`src/rtl/tnet_dbg_snap_pkg.sv`:
```
// Shared types and constants for the TNET debug snapshot block.
// Word indices and field positions used by the read-side word mux.
package tnet_dbg_snap_pkg;

  typedef enum logic {
    DBG_LIVE   = 1'b0,
    DBG_FROZEN = 1'b1
  } TYPE_TNET_DBG_ST;

  localparam logic [2:0] DBG_W_STAT   = 3'd0;
  localparam logic [2:0] DBG_W_HIST0  = 3'd1;
  localparam logic [2:0] DBG_W_HIST1  = 3'd2;
  localparam logic [2:0] DBG_W_HIST2  = 3'd3;
  localparam logic [2:0] DBG_W_HIST3  = 3'd4;
  localparam logic [2:0] DBG_W_EHIST  = 3'd5;
  localparam logic [2:0] DBG_W_TSTAMP = 3'd6;
  localparam logic [2:0] DBG_W_CTRL   = 3'd7;

  localparam int DBG_F0_ERR_ID_LSB  = 24;
  localparam int DBG_F0_CMD_ST_LSB  = 16;
  localparam int DBG_F0_RDY_LSB     = 8;
  localparam int DBG_F0_ERRCNT_LSB  = 0;
  localparam int DBG_F7_FROZEN_BIT  = 31;
  localparam int DBG_F7_ARM_BIT     = 30;
  localparam int DBG_F7_FCNT_LSB    = 0;

  // History is served as four 32-bit words regardless of HIST_W.
  localparam int DBG_HIST_EXT_W = 128;

  function automatic logic [7:0] sat_inc8(input logic [7:0] v);
    return (v == 8'hFF) ? v : v + 8'd1;
  endfunction

endpackage

```
`src/rtl/tnet_dbg_snap_if.sv`:
```
// Processor-side read port of the debug snapshot: request/address in,
// one-cycle-latency data/valid out.
interface tnet_dbg_snap_if;
  logic        rd_req_i;
  logic [2:0]  rd_addr_i;
  logic [31:0] rd_dt_o;
  logic        rd_vld_o;

  modport master (output rd_req_i, rd_addr_i, input  rd_dt_o, rd_vld_o);
  modport slave  (input  rd_req_i, rd_addr_i, output rd_dt_o, rd_vld_o);
endinterface

```
`src/rtl/tnet_dbg_word_mux.sv`:
```
// Combinational 8:1 selection of 32-bit debug words with field packing.
module tnet_dbg_word_mux
  import tnet_dbg_snap_pkg::*;
#(
  parameter int HIST_W  = 100,
  parameter int EHIST_W = 32
) (
  input  logic [2:0]         i_addr,
  input  logic [4:0]         i_cmd_st,
  input  logic [HIST_W-1:0]  i_hist,
  input  logic [7:0]         i_ready_cnt,
  input  logic [7:0]         i_error_cnt,
  input  logic [3:0]         i_error_id,
  input  logic [EHIST_W-1:0] i_error_hist,
  input  logic [31:0]        i_tstamp,
  input  logic               i_frozen,
  input  logic               i_arm,
  input  logic [7:0]         i_freeze_cnt,
  output logic [31:0]        o_word
);

  logic [DBG_HIST_EXT_W-1:0] w_hist_ext;
  assign w_hist_ext = DBG_HIST_EXT_W'(i_hist);

  always_comb begin
    // NOTE: default first so every path assigns o_word and no latch is inferred.
    o_word = '0;
    case (i_addr)
      DBG_W_STAT: begin
        o_word[DBG_F0_ERR_ID_LSB +: 4] = i_error_id;
        o_word[DBG_F0_CMD_ST_LSB +: 5] = i_cmd_st;
        o_word[DBG_F0_RDY_LSB    +: 8] = i_ready_cnt;
        o_word[DBG_F0_ERRCNT_LSB +: 8] = i_error_cnt;
      end
      DBG_W_HIST0:  o_word = w_hist_ext[31:0];
      DBG_W_HIST1:  o_word = w_hist_ext[63:32];
      DBG_W_HIST2:  o_word = w_hist_ext[95:64];
      DBG_W_HIST3:  o_word = w_hist_ext[127:96];
      DBG_W_EHIST:  o_word = 32'(i_error_hist);
      DBG_W_TSTAMP: o_word = i_tstamp;
      DBG_W_CTRL: begin
        o_word[DBG_F7_FROZEN_BIT]    = i_frozen;
        o_word[DBG_F7_ARM_BIT]       = i_arm;
        o_word[DBG_F7_FCNT_LSB +: 8] = i_freeze_cnt;
      end
      default: o_word = '0;
    endcase
  end

endmodule

```
`src/rtl/tnet_dbg_snap.sv`:
```
// Live/frozen snapshot of the TNET command-watch debug outputs, read as
// eight 32-bit words. Optional freeze timestamp: TNET_DBG_TSTAMP_EN.
module tnet_dbg_snap
  import tnet_dbg_snap_pkg::*;
#(
  parameter int HIST_W  = 100,
  parameter int EHIST_W = 32
) (
  input  logic               clk_i,
  input  logic               rst_ni,
  input  logic [4:0]         cmd_st_di,
  input  logic [HIST_W-1:0]  cmd_hist_di,
  input  logic [7:0]         ready_cnt_di,
  input  logic [7:0]         error_cnt_di,
  input  logic [3:0]         error_id_di,
  input  logic [EHIST_W-1:0] error_hist_di,
  input  logic               snap_req_i,
  input  logic               release_i,
  input  logic               arm_i,
  tnet_dbg_snap_if.slave     rd_if,
  output logic               frozen_o,
  output logic [7:0]         freeze_cnt_o
);

  TYPE_TNET_DBG_ST    r_state;
  logic               r_frozen;
  logic [7:0]         r_freeze_cnt;
  logic [7:0]         r_err_prev;
  logic [4:0]         r_cmd_st;
  logic [HIST_W-1:0]  r_hist;
  logic [7:0]         r_ready_cnt;
  logic [7:0]         r_error_cnt;
  logic [3:0]         r_error_id;
  logic [EHIST_W-1:0] r_error_hist;
  logic [31:0]        r_rd_dt;
  logic               r_rd_vld;
  logic [31:0]        w_word;
  logic [31:0]        w_tstamp;
  logic               w_err_new;
  logic               w_trigger;

  assign w_err_new = (error_cnt_di != r_err_prev);
  assign w_trigger = (r_state == DBG_LIVE) && (snap_req_i || (arm_i && w_err_new));

  // Snap beats release in LIVE; release beats snap in FROZEN.
  always_ff @(posedge clk_i or negedge rst_ni) begin
    // NOTE: sequential state uses <= so every register sees pre-edge values.
    if (!rst_ni) begin
      r_state      <= DBG_LIVE;
      r_frozen     <= 1'b0;
      r_freeze_cnt <= 8'd0;
    end else begin
      case (r_state)
        DBG_LIVE: if (w_trigger) begin
          r_state      <= DBG_FROZEN;
          r_frozen     <= 1'b1;
          r_freeze_cnt <= sat_inc8(r_freeze_cnt);
        end
        DBG_FROZEN: if (release_i) begin
          r_state  <= DBG_LIVE;
          r_frozen <= 1'b0;
        end
        default: begin
          r_state  <= DBG_LIVE;
          r_frozen <= 1'b0;
        end
      endcase
    end
  end

  always_ff @(posedge clk_i or negedge rst_ni) begin
    if (!rst_ni) r_err_prev <= 8'd0;
    else         r_err_prev <= error_cnt_di;
  end

  // The trigger cycle is still LIVE, so the captured image includes it.
  always_ff @(posedge clk_i or negedge rst_ni) begin
    // NOTE: snapshot is a handful of flops, not a RAM, so it is reset to a known image.
    if (!rst_ni) begin
      r_cmd_st     <= '0;
      r_hist       <= '0;
      r_ready_cnt  <= '0;
      r_error_cnt  <= '0;
      r_error_id   <= '0;
      r_error_hist <= '0;
    end else if (r_state == DBG_LIVE) begin
      r_cmd_st     <= cmd_st_di;
      r_hist       <= cmd_hist_di;
      r_ready_cnt  <= ready_cnt_di;
      r_error_cnt  <= error_cnt_di;
      r_error_id   <= error_id_di;
      r_error_hist <= error_hist_di;
    end
  end

`ifdef TNET_DBG_TSTAMP_EN
  logic [31:0] r_cyc_cnt;
  logic [31:0] r_tstamp;

  always_ff @(posedge clk_i or negedge rst_ni) begin
    if (!rst_ni) begin
      r_cyc_cnt <= 32'd0;
      r_tstamp  <= 32'd0;
    end else begin
      r_cyc_cnt <= r_cyc_cnt + 32'd1;
      if (w_trigger) r_tstamp <= r_cyc_cnt;
    end
  end

  assign w_tstamp = r_tstamp;
`else
  assign w_tstamp = 32'd0;
`endif

  tnet_dbg_word_mux #(
    .HIST_W  (HIST_W),
    .EHIST_W (EHIST_W)
  ) u_word_mux (
    .i_addr       (rd_if.rd_addr_i),
    .i_cmd_st     (r_cmd_st),
    .i_hist       (r_hist),
    .i_ready_cnt  (r_ready_cnt),
    .i_error_cnt  (r_error_cnt),
    .i_error_id   (r_error_id),
    .i_error_hist (r_error_hist),
    .i_tstamp     (w_tstamp),
    .i_frozen     (r_frozen),
    .i_arm        (arm_i),
    .i_freeze_cnt (r_freeze_cnt),
    .o_word       (w_word)
  );

  always_ff @(posedge clk_i or negedge rst_ni) begin
    if (!rst_ni) begin
      r_rd_dt  <= 32'd0;
      r_rd_vld <= 1'b0;
    end else begin
      r_rd_vld <= rd_if.rd_req_i;
      if (rd_if.rd_req_i) r_rd_dt <= w_word;
    end
  end

  assign rd_if.rd_dt_o  = r_rd_dt;
  assign rd_if.rd_vld_o = r_rd_vld;
  assign frozen_o       = r_frozen;
  assign freeze_cnt_o   = r_freeze_cnt;

endmodule

```
`src/flat_wrapper.sv`:
```
// flat-port wrapper written by rule: the top's interface ports become plain ports
module tnet_dbg_snap_flat import tnet_dbg_snap_pkg::*;
#(
  parameter int HIST_W  = 100,
  parameter int EHIST_W = 32
)
  (clk_i, rst_ni, cmd_st_di, cmd_hist_di, ready_cnt_di, error_cnt_di, error_id_di, error_hist_di, snap_req_i, release_i, arm_i, frozen_o, freeze_cnt_o, rd_if_rd_req_i, rd_if_rd_addr_i, rd_if_rd_dt_o, rd_if_rd_vld_o);
  tnet_dbg_snap_if rd_if_i ();
  input  logic clk_i;
  input  logic rst_ni;
  input  logic [4:0] cmd_st_di;
  input  logic [HIST_W-1:0] cmd_hist_di;
  input  logic [7:0] ready_cnt_di;
  input  logic [7:0] error_cnt_di;
  input  logic [3:0] error_id_di;
  input  logic [EHIST_W-1:0] error_hist_di;
  input  logic snap_req_i;
  input  logic release_i;
  input  logic arm_i;
  output logic frozen_o;
  output logic [7:0] freeze_cnt_o;
  input wire logic [$bits(rd_if_i.rd_req_i)-1:0] rd_if_rd_req_i;
  input wire logic [$bits(rd_if_i.rd_addr_i)-1:0] rd_if_rd_addr_i;
  output wire logic [$bits(rd_if_i.rd_dt_o)-1:0] rd_if_rd_dt_o;
  output wire logic [$bits(rd_if_i.rd_vld_o)-1:0] rd_if_rd_vld_o;
  assign rd_if_i.rd_req_i = rd_if_rd_req_i;
  assign rd_if_i.rd_addr_i = rd_if_rd_addr_i;
  assign rd_if_rd_dt_o = rd_if_i.rd_dt_o;
  assign rd_if_rd_vld_o = rd_if_i.rd_vld_o;
  tnet_dbg_snap #(.HIST_W(HIST_W), .EHIST_W(EHIST_W)) u_core (.clk_i(clk_i), .rst_ni(rst_ni), .cmd_st_di(cmd_st_di), .cmd_hist_di(cmd_hist_di), .ready_cnt_di(ready_cnt_di), .error_cnt_di(error_cnt_di), .error_id_di(error_id_di), .error_hist_di(error_hist_di), .snap_req_i(snap_req_i), .release_i(release_i), .arm_i(arm_i), .rd_if(rd_if_i), .frozen_o(frozen_o), .freeze_cnt_o(freeze_cnt_o));
endmodule
```
`config.mk`:
```
export PLATFORM = asap7
export DESIGN_NAME = tnet_dbg_snap_flat
export DESIGN_NICKNAME = d
export VERILOG_FILES = /design/src/rtl/tnet_dbg_snap_pkg.sv /design/src/rtl/tnet_dbg_snap_if.sv /design/src/rtl/tnet_dbg_word_mux.sv /design/src/rtl/tnet_dbg_snap.sv /design/src/flat_wrapper.sv
export SDC_FILE = /design/constraint.sdc
export NUM_CORES = 1
export LEC_CHECK = 0
export BUFFER_PORTS_ARGS = -buffer_cell BUFx2_ASAP7_75t_R
export CORE_ASPECT_RATIO = 1.5
export CORE_MARGIN = 1
export CORE_UTILIZATION = 60
export CORNER = WC
export DETAILED_ROUTE_END_ITERATION = 16
export PLACE_DENSITY = 0.86
export SLEW_MARGIN = 20
export SYNTH_ARGS = -nofsm -noshare
export SYNTH_HDL_FRONTEND = slang
export SYNTH_SLANG_ARGS = --single-unit
```
`constraint.sdc`:
```
# times in ps, capacitances in fF
create_clock -name clk_i -period 840 [get_ports clk_i]
set_clock_uncertainty 15 [all_clocks]
set_input_delay 42 -clock clk_i [delete_from_list [all_inputs] [get_ports clk_i]]
set_output_delay 42 -clock clk_i [all_outputs]
set_load 3 [all_outputs]
```
`asap7_excerpts/config.mk`:
```
# Some lines of asap7/config.mk
# A value set with ?= is a default, which the design's own settings replace.
export DONT_USE_CELLS          = *x1p*_ASAP7* *xp*_ASAP7*
export DONT_USE_CELLS          += SDF* ICG*
export IO_PLACER_H             ?= M4
export IO_PLACER_V             ?= M5
export MIN_ROUTING_LAYER       ?= M2
export MIN_CLK_ROUTING_LAYER   ?= M4
export MAX_ROUTING_LAYER       ?= M7
```
`asap7_excerpts/tech.lef`:
```
# Some lines of asap7/lef/asap7_tech_1x_201209.lef
LAYER M2
  TYPE ROUTING ;
  DIRECTION HORIZONTAL ;
  WIDTH 0.018 ;
  PITCH 0.045 0.036 ;
END M2
LAYER M3
  TYPE ROUTING ;
  DIRECTION VERTICAL ;
  PITCH 0.036 ;
  WIDTH 0.018 ;
END M3
LAYER M4
  TYPE ROUTING ;
  DIRECTION HORIZONTAL ;
  PITCH 0.048 ;
  WIDTH 0.024 ;
END M4
LAYER M5
  TYPE ROUTING ;
  DIRECTION VERTICAL ;
  PITCH 0.048 ;
  WIDTH 0.024 ;
END M5
LAYER M6
  TYPE ROUTING ;
  DIRECTION HORIZONTAL ;
  PITCH 0.064 ;
  WIDTH 0.032 ;
END M6
LAYER M7
  TYPE ROUTING ;
  DIRECTION VERTICAL ;
  PITCH 0.064 ;
  WIDTH 0.032 ;
  TYPE ROUTING ;
  DIRECTION VERTICAL ;
END M7
# Some lines of asap7/lef/asap7sc7p5t_28_R_1x_220121a.lef
SITE asap7sc7p5t
  CLASS CORE ;
  SIZE 0.054 BY 0.270 ;
END asap7sc7p5t
```
`asap7_excerpts/setRC.tcl`:
```
# Some lines of asap7/setRC.tcl
# kohm/um and fF/um, for estimates until the routed wires are extracted.
set_layer_rc -layer M2 -resistance 4.62311E-02 -capacitance 1.84542E-01
set_layer_rc -layer M3 -resistance 3.63251E-02 -capacitance 1.53955E-01
set_layer_rc -layer M4 -resistance 2.03083E-02 -capacitance 1.89434E-01
set_layer_rc -layer M5 -resistance 1.93005E-02 -capacitance 1.71593E-01
set_layer_rc -layer M6 -resistance 1.18619E-02 -capacitance 1.76146E-01
set_layer_rc -layer M7 -resistance 1.25311E-02 -capacitance 1.47030E-01
set_wire_rc -signal -resistance 3.23151E-02 -capacitance 1.73323E-01
set_wire_rc -clock -resistance 5.13971E-02 -capacitance 1.44549E-01
```
`asap7_excerpts/cells.lib`:
```
/* An excerpt, not the whole library; the values are those that the flow read. Cells: for some kinds
   of gate, the type with the most total area after synthesis of the first run. Some cells of the
   worst setup path after layout of the first run are included. Some of that path's arcs have their
   delay table, with only the index points near the path's slews and loads. Of an arc's conditions,
   only those that set its delay on the path are kept. Units and nominal conditions, the same in
   each file, are given once. Other cells, attributes and tables are omitted. */
/* asap7/lib/NLDM/asap7sc7p5t_AO_RVT_SS_nldm_211120.lib.gz */
library (asap7sc7p5t_AO_RVT_SS_nldm_211120) {
  delay_model : table_lookup;
  capacitive_load_unit (1,ff);
  leakage_power_unit : "1pW";
  time_unit : "1ps";
  voltage_unit : "1V";
  nom_temperature : 100;
  nom_voltage : 0.63;
  operating_conditions (PVT_0P63V_100C) {
    process : 1;
    temperature : 100;
    voltage : 0.63;
  }
  lu_table_template (delay_template_7x7_x1) {
    variable_1 : input_net_transition;
    variable_2 : total_output_net_capacitance;
  }
  cell (AO21x1_ASAP7_75t_R) {
    area : 0.08748;
    leakage_power () {
      value : 1595.57;
    }
    pin (Y) {
      direction : output;
      function : "(A1 * A2) + (B)";
      timing () {
        related_pin : "B";
        timing_sense : positive_unate;
        timing_type : combinational;
        when : "(!A1 * A2)";
        cell_fall (delay_template_7x7_x1) {
          index_1 ("40, 80");
          index_2 ("0.72, 1.44, 2.88");
          values ( \
            "39.6074, 44.2429, 52.202", \
            "46.4002, 51.3717, 59.6695" \
          );
        }
      }
    }
    pin (A1) {
      direction : input;
      capacitance : 0.514506;
    }
    pin (A2) {
      direction : input;
      capacitance : 0.528252;
    }
    pin (B) {
      direction : input;
      capacitance : 0.529141;
    }
  }
}
/* asap7/lib/NLDM/asap7sc7p5t_INVBUF_RVT_SS_nldm_220122.lib.gz */
library (asap7sc7p5t_INVBUF_RVT_SS_nldm_211120) {
  lu_table_template (delay_template_7x7_x1) {
    variable_1 : input_net_transition;
    variable_2 : total_output_net_capacitance;
  }
  cell (BUFx2_ASAP7_75t_R) {
    area : 0.0729;
    pin (Y) {
      direction : output;
      function : "A";
      timing () {
        related_pin : "A";
        timing_sense : positive_unate;
        timing_type : combinational;
        cell_fall (delay_template_7x7_x1) {
          index_1 ("10, 20");
          index_2 ("1.44, 2.88");
          values ( \
            "29.3422, 33.9744", \
            "32.9584, 37.607" \
          );
        }
      }
    }
    pin (A) {
      direction : input;
      capacitance : 0.5065;
    }
  }
  cell (BUFx5_ASAP7_75t_R) {
    area : 0.11664;
    pin (Y) {
      direction : output;
      function : "A";
      timing () {
        related_pin : "A";
        timing_sense : positive_unate;
        timing_type : combinational;
        cell_rise (delay_template_7x7_x1) {
          index_1 ("80, 160, 320");
          index_2 ("23.04, 46.08, 92.16");
          values ( \
            "82.1981, 112.096, 171.504", \
            "99.8449, 129.812, 189.369", \
            "124.484, 154.519, 213.86" \
          );
        }
      }
    }
    pin (A) {
      direction : input;
      capacitance : 0.587514;
    }
  }
}
/* asap7/lib/NLDM/asap7sc7p5t_SEQ_RVT_SS_nldm_220123.lib */
library (asap7sc7p5t_SEQ_RVT_SS_nldm_220123) {
  lu_table_template (delay_template_7x7) {
    variable_1 : input_net_transition;
    variable_2 : total_output_net_capacitance;
  }
  cell (DFFASRHQNx1_ASAP7_75t_R) {
    area : 0.37908;
    leakage_power () {
      value : 4004.39;
    }
    pin (QN) {
      direction : output;
      function : "IQN";
      timing () {
        related_pin : "CLK";
        timing_sense : non_unate;
        timing_type : rising_edge;
        cell_rise (delay_template_7x7) {
          index_1 ("20, 40");
          index_2 ("2.88, 5.76, 11.52");
          values ( \
            "102.605, 124.919, 163.711", \
            "109.524, 131.846, 170.7" \
          );
        }
      }
    }
    pin (CLK) {
      direction : input;
      capacitance : 0.433982;
    }
    pin (D) {
      direction : input;
      capacitance : 0.527811;
    }
    pin (RESETN) {
      direction : input;
      capacitance : 0.704025;
    }
    pin (SETN) {
      direction : input;
      capacitance : 1.02641;
    }
    ff (IQN,IQNN) {
      clear : "!SETN";
      clocked_on : "CLK";
      next_state : "!D";
      preset : "!RESETN";
    }
  }
}
/* asap7/lib/NLDM/asap7sc7p5t_SIMPLE_RVT_SS_nldm_211120.lib.gz */
library (asap7sc7p5t_SIMPLE_RVT_SS_nldm_211120) {
  lu_table_template (delay_template_7x7_x1) {
    variable_1 : input_net_transition;
    variable_2 : total_output_net_capacitance;
  }
  cell (NOR2x1_ASAP7_75t_R) {
    area : 0.08748;
    leakage_power () {
      value : 1352.53;
    }
    pin (Y) {
      direction : output;
      function : "(!A * !B)";
      timing () {
        related_pin : "B";
        timing_sense : negative_unate;
        timing_type : combinational;
        cell_fall (delay_template_7x7_x1) {
          index_1 ("160, 320");
          index_2 ("0.72, 1.44, 2.88");
          values ( \
            "38.4387, 48.4326, 64.1508", \
            "53.7454, 67.3051, 89.0294" \
          );
        }
      }
    }
    pin (A) {
      direction : input;
      capacitance : 0.940205;
    }
    pin (B) {
      direction : input;
      capacitance : 0.955654;
    }
  }
}
```
Use of the excerpt's cells after synthesis of the first run
- cells by type (cell ; count ; area (µm²)):
    DFFASRHQNx1 ; 208 ; 78.849
    AO21x1 ; 168 ; 14.697
    NOR2x1 ; 159 ; 13.909
    BUFx2 ; 50 ; 3.645
    types not in the excerpt (25) ; 265 ; 27.950
    total ; 850 ; 139.049

Worst setup path after layout of the first run, arc by arc
Loads are pin plus wire capacitance. Wire resistance can move a delay away from a plain table lookup.
- kind: reg2reg
- launch clock arrival: 141.5 ps
- arcs (cell ; timing arc ; edges ; wire delay to the input (ps) ; slew at the input (ps) ; fanout ; output load (fF) ; cell delay (ps)):
    DFFASRHQNx1 ; CLK to QN ; rise to rise ; 0.0 ; 22.9 ; 9 ; 6.87 ; 133.1
    BUFx5 ; A to Y ; rise to rise ; 0.6 ; 119.0 ; 66 ; 61.66 ; 117.8
    BUFx5 ; A to Y ; rise to rise ; 36.0 ; 233.3 ; 57 ; 51.20 ; 141.3
    NOR2x1 ; B to Y ; rise to fall ; 17.3 ; 176.3 ; 1 ; 1.07 ; 44.9
    AO21x1 ; B to Y ; fall to fall ; 0.2 ; 46.5 ; 1 ; 0.80 ; 41.2
    BUFx2 ; A to Y ; fall to fall ; 0.1 ; 19.3 ; 1 ; 1.11 ; 31.6
- data arrival time: 705.9 ps
- required time: 957.1 ps
- path slack: 251.3 ps

==> results.md, run 1 <==
* Status: finished, violations left
* Failing checks: negative hold slack
* Post-synthesis cell type count at 29
* Die area at 298 um^2
* Antenna viol nets, final at 0
* Clock Latency Late Sink at 143 ps
* # DRC at 0
* Final net count at 2030
* Worst Setup Path Type: reg -> reg
* Overall power at 714 uW
* Final instance area at 216 um^2
* CP peak stage delay at 141 ps
* RSZ-0062 raised after global routing: no
* Post-CTS setup buffers at 0
* Worst hold slack at -6.86 ps
* Hold Crit Class: in -> reg
* Slew headroom at 0.227
* Final Hold Fails at 15
* Avg Inst Size Synth at 0.164 um^2
* Setup crit start kind: register
* CP Data Required Time at 957 ps
* Most used cell, CP: BUFx5
* Worst path bufs/invs at 3
* Ant. Diodes at 0
* Fin util at 0.950
* YS warnings at 1
* Hpwl dp at 2.18 mm
* Sequential share of the synthesized area at 0.567
* CTS Buf Count at 24
* Peak supply drop at 1.17 mV
* Setup_tns at 0 ps
* Largest net degree at the start of global routing at 91
* H-Tree Depth at 1
* I/O Pins at 208
* Critical path capture point type: register
* Starting Density at 0.612
* Die extent in x at 14.4 um
* TritonCTS clock tree: done
* Synth Register Bits at 208
* Num Clock Sinks at 208
* Leak Pwr at 2050 nW
* Rows at 68
* Clock transition at path regs at 25 ps
* Tcrit/Tclk final at 0.701
* Period minus WS final at 589 ps
* Commonest non-fill, non-tap cell in the layout: BUFx2
* Routed Wire Length at 5.32 mm
* Bufs on Longest Clock Path at 3
* Cells after Synth at 850
* PortBufs at 207
* GRT overflow at 0
* Commonest cells after routing, fill and taps aside: BUFx2 (841), DFFASRHQNx1 (208), TIEHIx1 (208)
* Drt wl/cell at 2.64 um
* Max Fclk at 1700 MHz
* Power Dens Cells at 3310 mW/mm^2
* Maxcap violations at 0
* Clock root buffer: BUFx4
* Slew Viols, Final at 0
* Tot GR Track Use at 0.150
* GPL Wtd Cong at 0.582
* Worst slew pin tran at 247 ps
* Core area at 227 um^2
* Via density at 7.30
* Critical Path Slowest Stage Cell: BUFx5
* Synth Cell Area at 139 um^2
* First DRT Iteration DRCs at 489
* Critical path arrival at 706 ps
* Number of global-route vias before repair at 11000
* Post-DP Area at 164 um^2
* Layout overhead on the synthesized area at 55.1%
* DR vias at 14700
* Die Height at 20.6 um
* Fraction of layout cells with a size suffix above 1 at 0.522
* Critical path peak fanout at 66
* Setup violators final at 0
* Critical path's top delay family: buffers and inverters
* First-pass GRT wire length at 5.75 mm
* Crit path cell chain: BUFx5, BUFx5, NOR2x1, AO21x1, BUFx2
* Number of iterations in the first detailed-routing pass at 4
## report_power, final
part	leakage (nW)	total [mW]	internal, mW	switching (mW)
Sequential	494	0.293	0.250	0.0426
Combinational	1450	0.236	0.123	0.111
Clock	106	0.186	0.101	0.0846
Total	2050	0.714	0.474	0.238
## worst min-delay path: cells and delay by family
kind,cells,cell delay (ps)
buf+inv,4,104
compound gates,1,28
## Yosys cell counts, drive strengths merged
cell type	instances	share of area
BUF	58	0.032
OA22	29	0.030
OA222	23	0.029
OA21	9	0.0066
AND3	23	0.014
OR3	12	0.0075
XNOR2	13	0.016
AO21	168	0.11
OR4	3	0.0022
AOI21	32	0.027
AO221	2	0.0021
OAI22	5	0.0052
INV	54	0.017
NOR2	159	0.10
DFFASRHQN	208	0.57
OAI21	3	0.0025
AND2	18	0.011
OA211	10	0.0084
OR2	7	0.0050
NAND2	6	0.0042
OR5	1	0.00084
OA33	1	0.0010
AND4	5	0.0037
TIEHI	1	0.00031
## cells by family (layout without fill, tap and decap cells)
logic type             count (synthesis)  count (layout)  share of synthesized area
buffers and inverters                112             935                     0.0492
flip-flops                           208             208                      0.567
AND/OR/NAND/NOR                      234             234                      0.149
XOR/XNOR                              13              13                     0.0164
other                                  1             208                   0.000315
AO/OA/AOI/OAI                        282             282                      0.218
## path summary, 6_finish.rpt
path	startpoint	end	slack [ps]	cells after the start
setup / recovery	u_core.r_state$_DFF_PN0_	u_core.r_hist[72]$_DFFE_PN0N_	251	5
min in group asynchronous	rst_ni	u_core.rd_if.rd_dt_o[23]$_DFFE_PN0P_	14	6
setup reg to reg	u_core.r_state$_DFF_PN0_	u_core.r_hist[72]$_DFFE_PN0N_	251	5
max in group asynchronous	rst_ni	u_core.rd_if.rd_dt_o[19]$_DFFE_PN0P_	659	8
hold / removal	cmd_hist_di[92]	u_core.r_hist[92]$_DFFE_PN0N_	-7	5
hold reg to reg	u_core.rd_if.rd_dt_o[16]$_DFFE_PN0P_	u_core.rd_if.rd_dt_o[16]$_DFFE_PN0P_	70	1
## layout make-up
| cell class | count | area, um^2 |
|---|---|---|
| Tie cell | 208 | 9.10 |
| Timing Repair Buffer | 839 | 62.2 |
| Tap cell | 136 | 3.97 |
| Clock buffer | 42 | 5.93 |
| Multi-Input combinational cell | 529 | 53.3 |
| Inverter | 54 | 2.39 |
| Fill cell | 472 | 11.3 |
| Sequential cell | 208 | 78.8 |
## stage by stage
| stage | setup slack (ps) | instances | hold WS (ps) |
|---|---|---|---|
| 2_1_floorplan | 428 | 1057 | -1.25 |
| 3_3_place_gp | 319 | 1354 | 41.5 |
| 3_5_place_dp | 317 | 1354 | 42.0 |
| 4_1_cts | 295 | 1677 | -83.5 |
| 5_1_grt | 245 | 2016 | -9.86 |
| 6_report | 251 | 2016 | -6.86 |
## sequential cells by signal, summed over array words and instances, names as in the netlist
signal                 cells
u_core.r_error_cnt         8
u_core.r_hist            100
u_core.r_cmd_st            5
u_core.rd_if.rd_dt_o      32
u_core.freeze_cnt_o        8
u_core.r_state             1
u_core.rd_if.rd_vld_o      1
u_core.r_ready_cnt         8
u_core.r_error_id          4
u_core.frozen_o            1
u_core.r_err_prev          8
u_core.r_error_hist       32
## what timing repair did
action	in CTS	in global routing
hold buffers	281	337
endpoints found under the setup margin	0	0
endpoints found under the hold margin	261	195
## per-layer routing
| layer | track usage | routed length [um] |
|---|---|---|
| M7 | 0 | 14 |
| M5 | 0.0578 | 431 |
| M3 | 0.339 | 2880 |
| M6 | 0 | 3 |
| M4 | 0.0292 | 791 |
| M2 | 0.307 | 1200 |
Power figures use the tool's default switching activity.
==> inputs of run 2 (changes only) <==
--- a/config.mk
+++ b/config.mk
@@ -8,10 +8,10 @@
 export BUFFER_PORTS_ARGS = -buffer_cell BUFx2_ASAP7_75t_R
 export CORE_ASPECT_RATIO = 1.5
 export CORE_MARGIN = 1
-export CORE_UTILIZATION = 60
+export CORE_UTILIZATION = 56
 export CORNER = WC
 export DETAILED_ROUTE_END_ITERATION = 16
-export PLACE_DENSITY = 0.86
+export PLACE_DENSITY = 0.82
 export SLEW_MARGIN = 20
 export SYNTH_ARGS = -nofsm -noshare
 export SYNTH_HDL_FRONTEND = slang
==> constraint.sdc (replaced) <==
# times in ps, capacitances in fF
create_clock -name clk_i -period 546 [get_ports clk_i]
set_clock_uncertainty 15 [all_clocks]
set_input_delay 27.3 -clock clk_i [delete_from_list [all_inputs] [get_ports clk_i]]
set_output_delay 27.3 -clock clk_i [all_outputs]
set_load 3 [all_outputs]
==> results.md, run 2 (synthesized netlist as in run 1, its figures left out) <==
* Fraction of layout cells with a size suffix above 1 at 0.524 (+0.00177)
* Worst flop-to-flop path endpoint: u_core.r_state$_DFF_PN0_
* Worst hold slack at -19.7 ps (-12.8 ps)
* Number of fill cells at 732 (+55%)
* Int Pwr at 736 uW (+55%)
* GPL Wtd Cong at 0.600 (+3.0%)
* Starting Density at 0.567 (-0.0457)
* I/O Pins at 208 (unchanged)
* CP peak stage delay at 146 ps (+4 ps)
* Number of iterations in the first detailed-routing pass at 4 (unchanged)
* Logic gate share of total power at 0.329 (about the same)
* Sw frac at 0.323 (-0.0103)
* Die area at 317 um^2 (+6.3%)
* RSZ-0062 raised after global routing: no
* Largest net degree at the start of global routing at 103 (+13%)
* Layout overhead on the synthesized area at 56.1%
* Critical path peak fanout at 34 (-48%)
* RR Startpoint: u_core.r_state$_DFF_PN0_
* Crit path cell chain: BUFx6f, INVx1, AND2x2, BUFx2, INVx1, OA21x2, BUFx2
* Core area at 245 um^2 (+8.1%)
* Setup crit start kind: register
* Maxcap violations at 0 (unchanged)
* Ant. Diodes at 0 (unchanged)
* CP endpoint: u_core.r_state$_DFF_PN0_
* First DRT Iteration DRCs at 478 (-2.2%)
* Net Switching at 353 uW (+48%)
* Setup_tns at 0 ps (unchanged)
* Tot GR Track Use at 0.138 (-0.0122)
* Finished Layout Cells at 2029 (+0.64%)
* Tcrit/Tclk final at 0.904 (+0.204)
* Status: finished, violations left
* Peak supply drop at 1.79 mV (+53%)
* Slew headroom at 0.306 (+0.0790)
* Worst slew pin tran at 222 ps (-25.3 ps)
* Die extent in x at 14.9 um (+3.0%)
* Hold Crit Class: in -> reg
* DR vias at 13900 (-5.7%)
* Critical path capture point type: register
* Antenna viol nets, final at 0 (unchanged)
* Power Dens Cells at 5020 mW/mm^2 (+52%)
* Period minus WS final at 494 ps (-94.9 ps)
* Routed Wire Length at 4.78 mm (-10%)
* Final net count at 2040 (+0.49%)
* R2R depth at 7 (+2)
* Critical path arrival at 591 ps (-115 ps)
* Launch point of the worst path: u_core.r_state$_DFF_PN0_
* Critical Path Slowest Stage Cell: DFFASRHQNx1
* Largest register FFs at 100 (unchanged)
* Failing checks: negative hold slack
* Die Height at 21.3 um (+3.2%)
* Clock transition at path regs at 25 ps (about the same)
* Critical path's top delay family: buffers and inverters
* Worst slack, placed at 101 ps (-216 ps)
* Commonest cells after routing, fill and taps aside: BUFx2 (840), DFFASRHQNx1 (208), TIEHIx1 (208)
* PortBufs at 207 (unchanged)
* Worst path bufs/invs at 5 (+2)
* Max Fclk at 2030 MHz (+19%)
* Slew Viols, Final at 0 (unchanged)
* Num Clock Sinks at 208 (unchanged)
* CTS Buf Count at 24 (unchanged)
* Number of global-route vias before repair at 11000 (-0.036%)
* Setup slack, reg-to-reg at 52 ps (-199 ps)
* Stages on worst setup path at 7 (+2)
* Setup violators final at 0 (unchanged)
* Placed cell count at 1366 (+0.89%)
* Clock Latency Late Sink at 143 ps (about the same)
* Clk network pwr share at 0.260 (about the same)
* Clock root buffer: BUFx4
* Hpwl dp at 2.34 mm (+7.1%)
* Commonest non-fill, non-tap cell in the layout: BUFx2
* Reg with most FFs: u_core.r_hist
* # DRC at 0 (unchanged)
* Rows at 71 (+4.4%)
* GRT overflow at 0 (unchanged)
* Worst Setup Path Type: reg -> reg
* Final setup margin at 52.2 ps (-199 ps)
* Final Hold Fails at 54 (+39)
* First-pass GRT wire length at 5.67 mm (-1.4%)
* Via density at 6.84 (-6.3%)
* PostCTS Resize Cnt at 0
* TritonCTS clock tree: done
* Sequential power share at 0.410 (about the same)
* Bufs on Longest Clock Path at 3 (unchanged)
* Leak Pwr at 2080 nW (+1.5%)
* Drt wl/cell at 2.36 um (-11%)
* CP Data Required Time at 643 ps (-314 ps)
* H-Tree Depth at 1 (unchanged)
* Fin util at 0.885 (-0.0651)
run 2: cell count changes in the layout (fill, tap and decap cells not counted), moves of 2 or more:
cell     before  now
BUFx16f       2    0
BUFx24        0    2
BUFx3         0    5
BUFx5         5    1
BUFx6f        1    6
run 2: per-stage QoR:
| step | instance area, um^2 | total power, mW |
|---|---|---|
| global placement | 165 | 0.684 |
| floorplan | 148 | 0.621 |
| detailed placement | 165 | 0.688 |
| CTS | 191 | 1.01 |
| finish | 217 | 1.09 |
| global route | 217 | 1.11 |
run 2: layer usage:
metal / GRT usage / routed length, um / vias to the layer above
M3: 0.310 / 2650 / 1607
M7: 0 / 0 / -
M2: 0.281 / 1210 / 7264
M6: 0 / 0 / 0
M4: 0.0324 / 621 / 278
M5: 0.0515 / 299 / 0
M1: - / - / 4727
run 2: power by group through the flow:
stage	combinational (mW)	sequential, mW	clock (mW)
floorplan	0.186	0.435	0
global placement	0.238	0.446	0
detailed placement	0.241	0.447	0
CTS	0.289	0.442	0.277
global route	0.370	0.449	0.292
finish	0.359	0.448	0.284
run 2: area by class of cell:
cell class	instances	area (um^2)	area share
inverter	54	2.39	0.0110
multi-input combinational	529	53.3	0.246
tap	142	4.14	0.0191
sequential	208	78.8	0.363
tie	208	9.10	0.0419
timing repair buffer	849	63.4	0.292
clock buffer	39	5.95	0.0274
run 2: timing repair:
action / in CTS / in global routing
hold buffers: 283 / 339
setup buffers: 0 / 0
endpoints found under the hold margin: 284 / 285
endpoints found under the setup margin: 0 / 0
run 2: worst min-delay path by stage:
stage | startpoint | to | cells after the start | slack (ps)
global placement | error_cnt_di[4] | u_core.r_err_prev[4]$_DFF_PN0_ | 1 | 27
finish | cmd_hist_di[97] | u_core.r_hist[97]$_DFFE_PN0N_ | 5 | -20
detailed placement | error_cnt_di[6] | u_core.r_err_prev[6]$_DFF_PN0_ | 1 | 28
floorplan | rst_ni | u_core.freeze_cnt_o[0]$_DFFE_PN0P_ | 0 | -16
CTS | cmd_hist_di[71] | u_core.r_hist[71]$_DFFE_PN0N_ | 2 | -99
global route | cmd_hist_di[42] | u_core.r_hist[42]$_DFFE_PN0N_ | 5 | -26
run 2: worst register-to-register path: cells and delay by family (launching register included):
| family | cells | stage delay [ps] |
|---|---|---|
| and+or+nand+nor | 1 | 51 |
| DFF | 1 | 146 |
| buffers and inverters | 5 | 221 |
| AOI/OAI and AO/OA | 1 | 35 |
==> inputs of run 3 (changes only) <==
--- a/config.mk
+++ b/config.mk
@@ -8,11 +8,12 @@
 export BUFFER_PORTS_ARGS = -buffer_cell BUFx2_ASAP7_75t_R
 export CORE_ASPECT_RATIO = 1.5
 export CORE_MARGIN = 1
-export CORE_UTILIZATION = 56
+export CORE_UTILIZATION = 40
 export CORNER = WC
 export DETAILED_ROUTE_END_ITERATION = 16
-export PLACE_DENSITY = 0.82
 export SLEW_MARGIN = 20
 export SYNTH_ARGS = -nofsm -noshare
 export SYNTH_HDL_FRONTEND = slang
+export SYNTH_HIERARCHICAL = 1
+export SYNTH_MINIMUM_KEEP_SIZE = 0
 export SYNTH_SLANG_ARGS = --single-unit
==> results.md, run 3 <==
* Status: complete, no violations
* Tot GR Track Use at 0.103 (-0.0353)
* Final net count at 2146 (+5.2%)
* Sequential share of the synthesized area at 0.511 (-0.0556)
* Asr flop ratio synth at 1.00 (unchanged)
* H-Tree Depth at 1 (unchanged)
* Starting Density at 0.406 (-0.161)
* Commonest cells after routing, fill and taps aside: BUFx2 (670), AO21x1 (221), AND2x2 (209)
* Top post-synthesis cells by area: DFFASRHQNx1 (51%), AO21x1 (13%), AND2x2 (12%), INVx1 (5.7%), AO32x1 (3.1%)
* Core area at 380 um^2 (+55%)
* Hold wc startpoint: ready_cnt_di[4]
* Worst hold slack at 1.86 ps (+21.5 ps)
* Antenna viol nets, final at 0 (unchanged)
* Post-CTS setup buffers at 0 (unchanged)
* RSZ-0062 raised after global routing: no
* PortBufs at 207 (unchanged)
* Critical path capture point type: register
* M2 wire length at 1.49 mm (+23%)
* Num Clock Sinks at 208 (unchanged)
* Setup crit start kind: register
* Post-synthesis cell type count at 39 (+34%)
* Routed Wire Length at 4.16 mm (-13%)
* CTS Buf Count at 13 (-46%)
* Maxcap violations at 0 (unchanged)
* Leak Pwr at 2230 nW (+7.4%)
* Slew headroom at 0.242 (-0.0635)
* Via density at 6.04 (-12%)
* Worst Setup Path Type: reg -> reg
* Area share of the largest cell type after synthesis at 0.511 (-0.0556)
* Stages on worst setup path at 5 (-2)
* First-pass GRT wire length at 6.22 mm (+9.7%)
* Setup slack, reg-to-reg at 116 ps (+63 ps)
* Final setup margin at 116 ps (+63.3 ps)
* Die area at 469 um^2 (+48%)
* GPL Wtd Cong at 0.538 (-10%)
* TritonCTS clock tree: done
* Post-DP Area at 181 um^2 (+10%)
* Reg with most FFs: u_core/r_hist
* Worst slack, placed at 116 ps (+14.7 ps)
* Worst flop-to-flop path endpoint: u_core/freeze_cnt_o[2]$_DFFE_PN0P_
* Number of global-route vias before repair at 11900 (+8.2%)
* Power Dens Cells at 4640 mW/mm^2 (-7.7%)
* Critical path arrival at 503 ps (-88 ps)
* R2R depth at 5 (-2)
* Setup violators final at 0 (unchanged)
* Die extent in x at 18.0 um (+21%)
* Hold Crit Class: in -> reg
* Final instance area at 220 um^2 (+1.3%)
* Crit path cell chain: OR5x1, OR2x2, AND2x4, OA211x2, XNOR2x1
* Clock root buffer: BUFx8
* Number of iterations in the first detailed-routing pass at 4 (unchanged)
* Clock Latency Late Sink at 117 ps (-26 ps)
* Period minus WS final at 430 ps (-63.3 ps)
* Synth Cell Area at 154 um^2 (+11%)
* Worst Hold Path Cells at 5 (unchanged)
* Largest register FFs at 100 (unchanged)
* Count leader, synth: AO21x1
* YS warnings at 34 (+33)
* Die Height at 26.0 um (+22%)
* Cells after Synth at 1112 (+31%)
* Tcrit/Tclk final at 0.788 (-0.116)
* CP peak stage delay at 119 ps (-27 ps)
* Ant. Diodes at 0 (unchanged)
* Synth Register Bits at 208 (unchanged)
* Fraction of layout cells with a size suffix above 1 at 0.478 (-0.0460)
* Peak supply drop at 3.07 mV (+72%)
* Slew Viols, Final at 0 (unchanged)
* GRT overflow at 0 (unchanged)
* I/O Pins at 208 (unchanged)
* RR Startpoint: u_core/freeze_cnt_o[2]$_DFFE_PN0P_
* First DRT Iteration DRCs at 264 (-45%)
* Worst path bufs/invs at 0 (-5)
* CP Data Required Time at 619 ps (-25 ps)
* # DRC at 0 (unchanged)
* Max Fclk at 2320 MHz (+15%)
* Layout overhead on the synthesized area at 42.8%
* M3 WL at 2.15 mm (-19%)
* Synth area leader: DFFASRHQNx1
* Final Hold Fails at 0 (-100%)
* Rows at 88 (+24%)
* Setup_tns at 0 ps (unchanged)
* Commonest non-fill, non-tap cell in the layout: BUFx2
* Bufs on Longest Clock Path at 3 (unchanged)
* Min-Delay Endpoint: u_core/r_ready_cnt[4]$_DFFE_PN0N_
* Drt wl/cell at 1.92 um (-18%)
* Hpwl dp at 2.73 mm (+17%)
* Fin util at 0.579 (-0.306)
* Critical path's top delay family: simple AND/OR/NAND/NOR gates
* Critical path peak fanout at 6 (-82%)
* Most common flop cell mapped by yosys: DFFASRHQNx1
* Largest net degree at the start of global routing at 88 (-15%)
* Synth top cells by count: AO21x1 (221), AND2x2 (209), DFFASRHQNx1 (208)
* DR vias at 13100 (-5.8%)
* M4 wire length at 388 um (-38%)
* Critical Path Slowest Stage Cell: DFFASRHQNx1
* Avg Inst Size Synth at 0.139 um^2 (-15%)
* Clock transition at path regs at 24 ps (about the same)
* Worst slew pin tran at 242 ps (+20.3 ps)
## run 3: changes by cell type in the layout (fill, tap and decap cells not counted), moves of 41 or more
cell | previous run | this run
INVx1 | 52 | 200
AO32x1 | 0 | 41
BUFx2 | 840 | 670
AND2x2 | 18 | 209
NOR2x1 | 159 | 39
AO21x1 | 168 | 221
## run 3: power by group
part	internal, mW	switching [mW]
logic	0.174	0.163
registers	0.381	0.0302
clock network	0.143	0.126
## run 3: tightest hold or removal path, stage by stage
cell,delay (ps)
BUFx2,23
BUFx2,27
BUFx2,27
AND2x2,27
AO21x1,26
## run 3: layout make-up
class                      instances  area [um^2]
multi-input combinational        626         60.0
inverter                         204         9.04
tap                              176         5.13
fill                            2008          160
clock inverter                     4        0.627
tie                              240         10.5
clock buffer                      18         4.67
sequential                       208         78.8
timing repair buffer             687         51.2
## run 3: timing repair
| item | 4_1_cts | 5_1_grt |
|---|---|---|
| hold buffers | 343 | 113 |
| endpoints found under the setup margin | 0 | 0 |
| hold endpoints to repair | 283 | 70 |
## run 3: kinds of logic (layout without fill, tap and decap cells)
kind of cell	after synthesis	in the layout	share of synthesized area
AND/OR/NAND/NOR	297	297	0.172
flip-flops	208	208	0.511
other	2	240	0.000567
buffers and inverters	276	913	0.0985
XOR/XNOR	13	13	0.0148
AO/OA/AOI/OAI	316	316	0.203
## run 3: worst max path at each step
| stage | startpoint | slack, ps | to |
|---|---|---|---|
| 4_1_cts | u_core/freeze_cnt_o[2]$_DFFE_PN0P_ | 119 | u_core/freeze_cnt_o[2]$_DFFE_PN0P_ |
| 2_1_floorplan | u_core/freeze_cnt_o[2]$_DFFE_PN0P_ | 133 | u_core/freeze_cnt_o[2]$_DFFE_PN0P_ |
| 6_report | u_core/freeze_cnt_o[2]$_DFFE_PN0P_ | 116 | u_core/freeze_cnt_o[2]$_DFFE_PN0P_ |
| 5_1_grt | u_core/freeze_cnt_o[2]$_DFFE_PN0P_ | 109 | u_core/freeze_cnt_o[3]$_DFFE_PN0P_ |
| 3_3_place_gp | u_core/freeze_cnt_o[2]$_DFFE_PN0P_ | 123 | u_core/freeze_cnt_o[2]$_DFFE_PN0P_ |
| 3_5_place_dp | rd_if_rd_addr_i[0] | 116 | u_core/rd_if.rd_dt_o[7]$_DFFE_PN0P_ |
## run 3: per-stage QoR
stage	cells	power, mW
after global routing	2163	1.05
after global placement	1683	0.704
final	2163	1.02
after floorplan	1350	0.635
after CTS	2050	1.01
after detailed placement	1685	0.707
## run 3: metal layers
layer,GRT usage,up-vias
M1,-,5053
M2,0.239,7118
M3,0.220,776
M4,0.0214,116
M5,0.0215,2
M6,0,0
M7,0,-
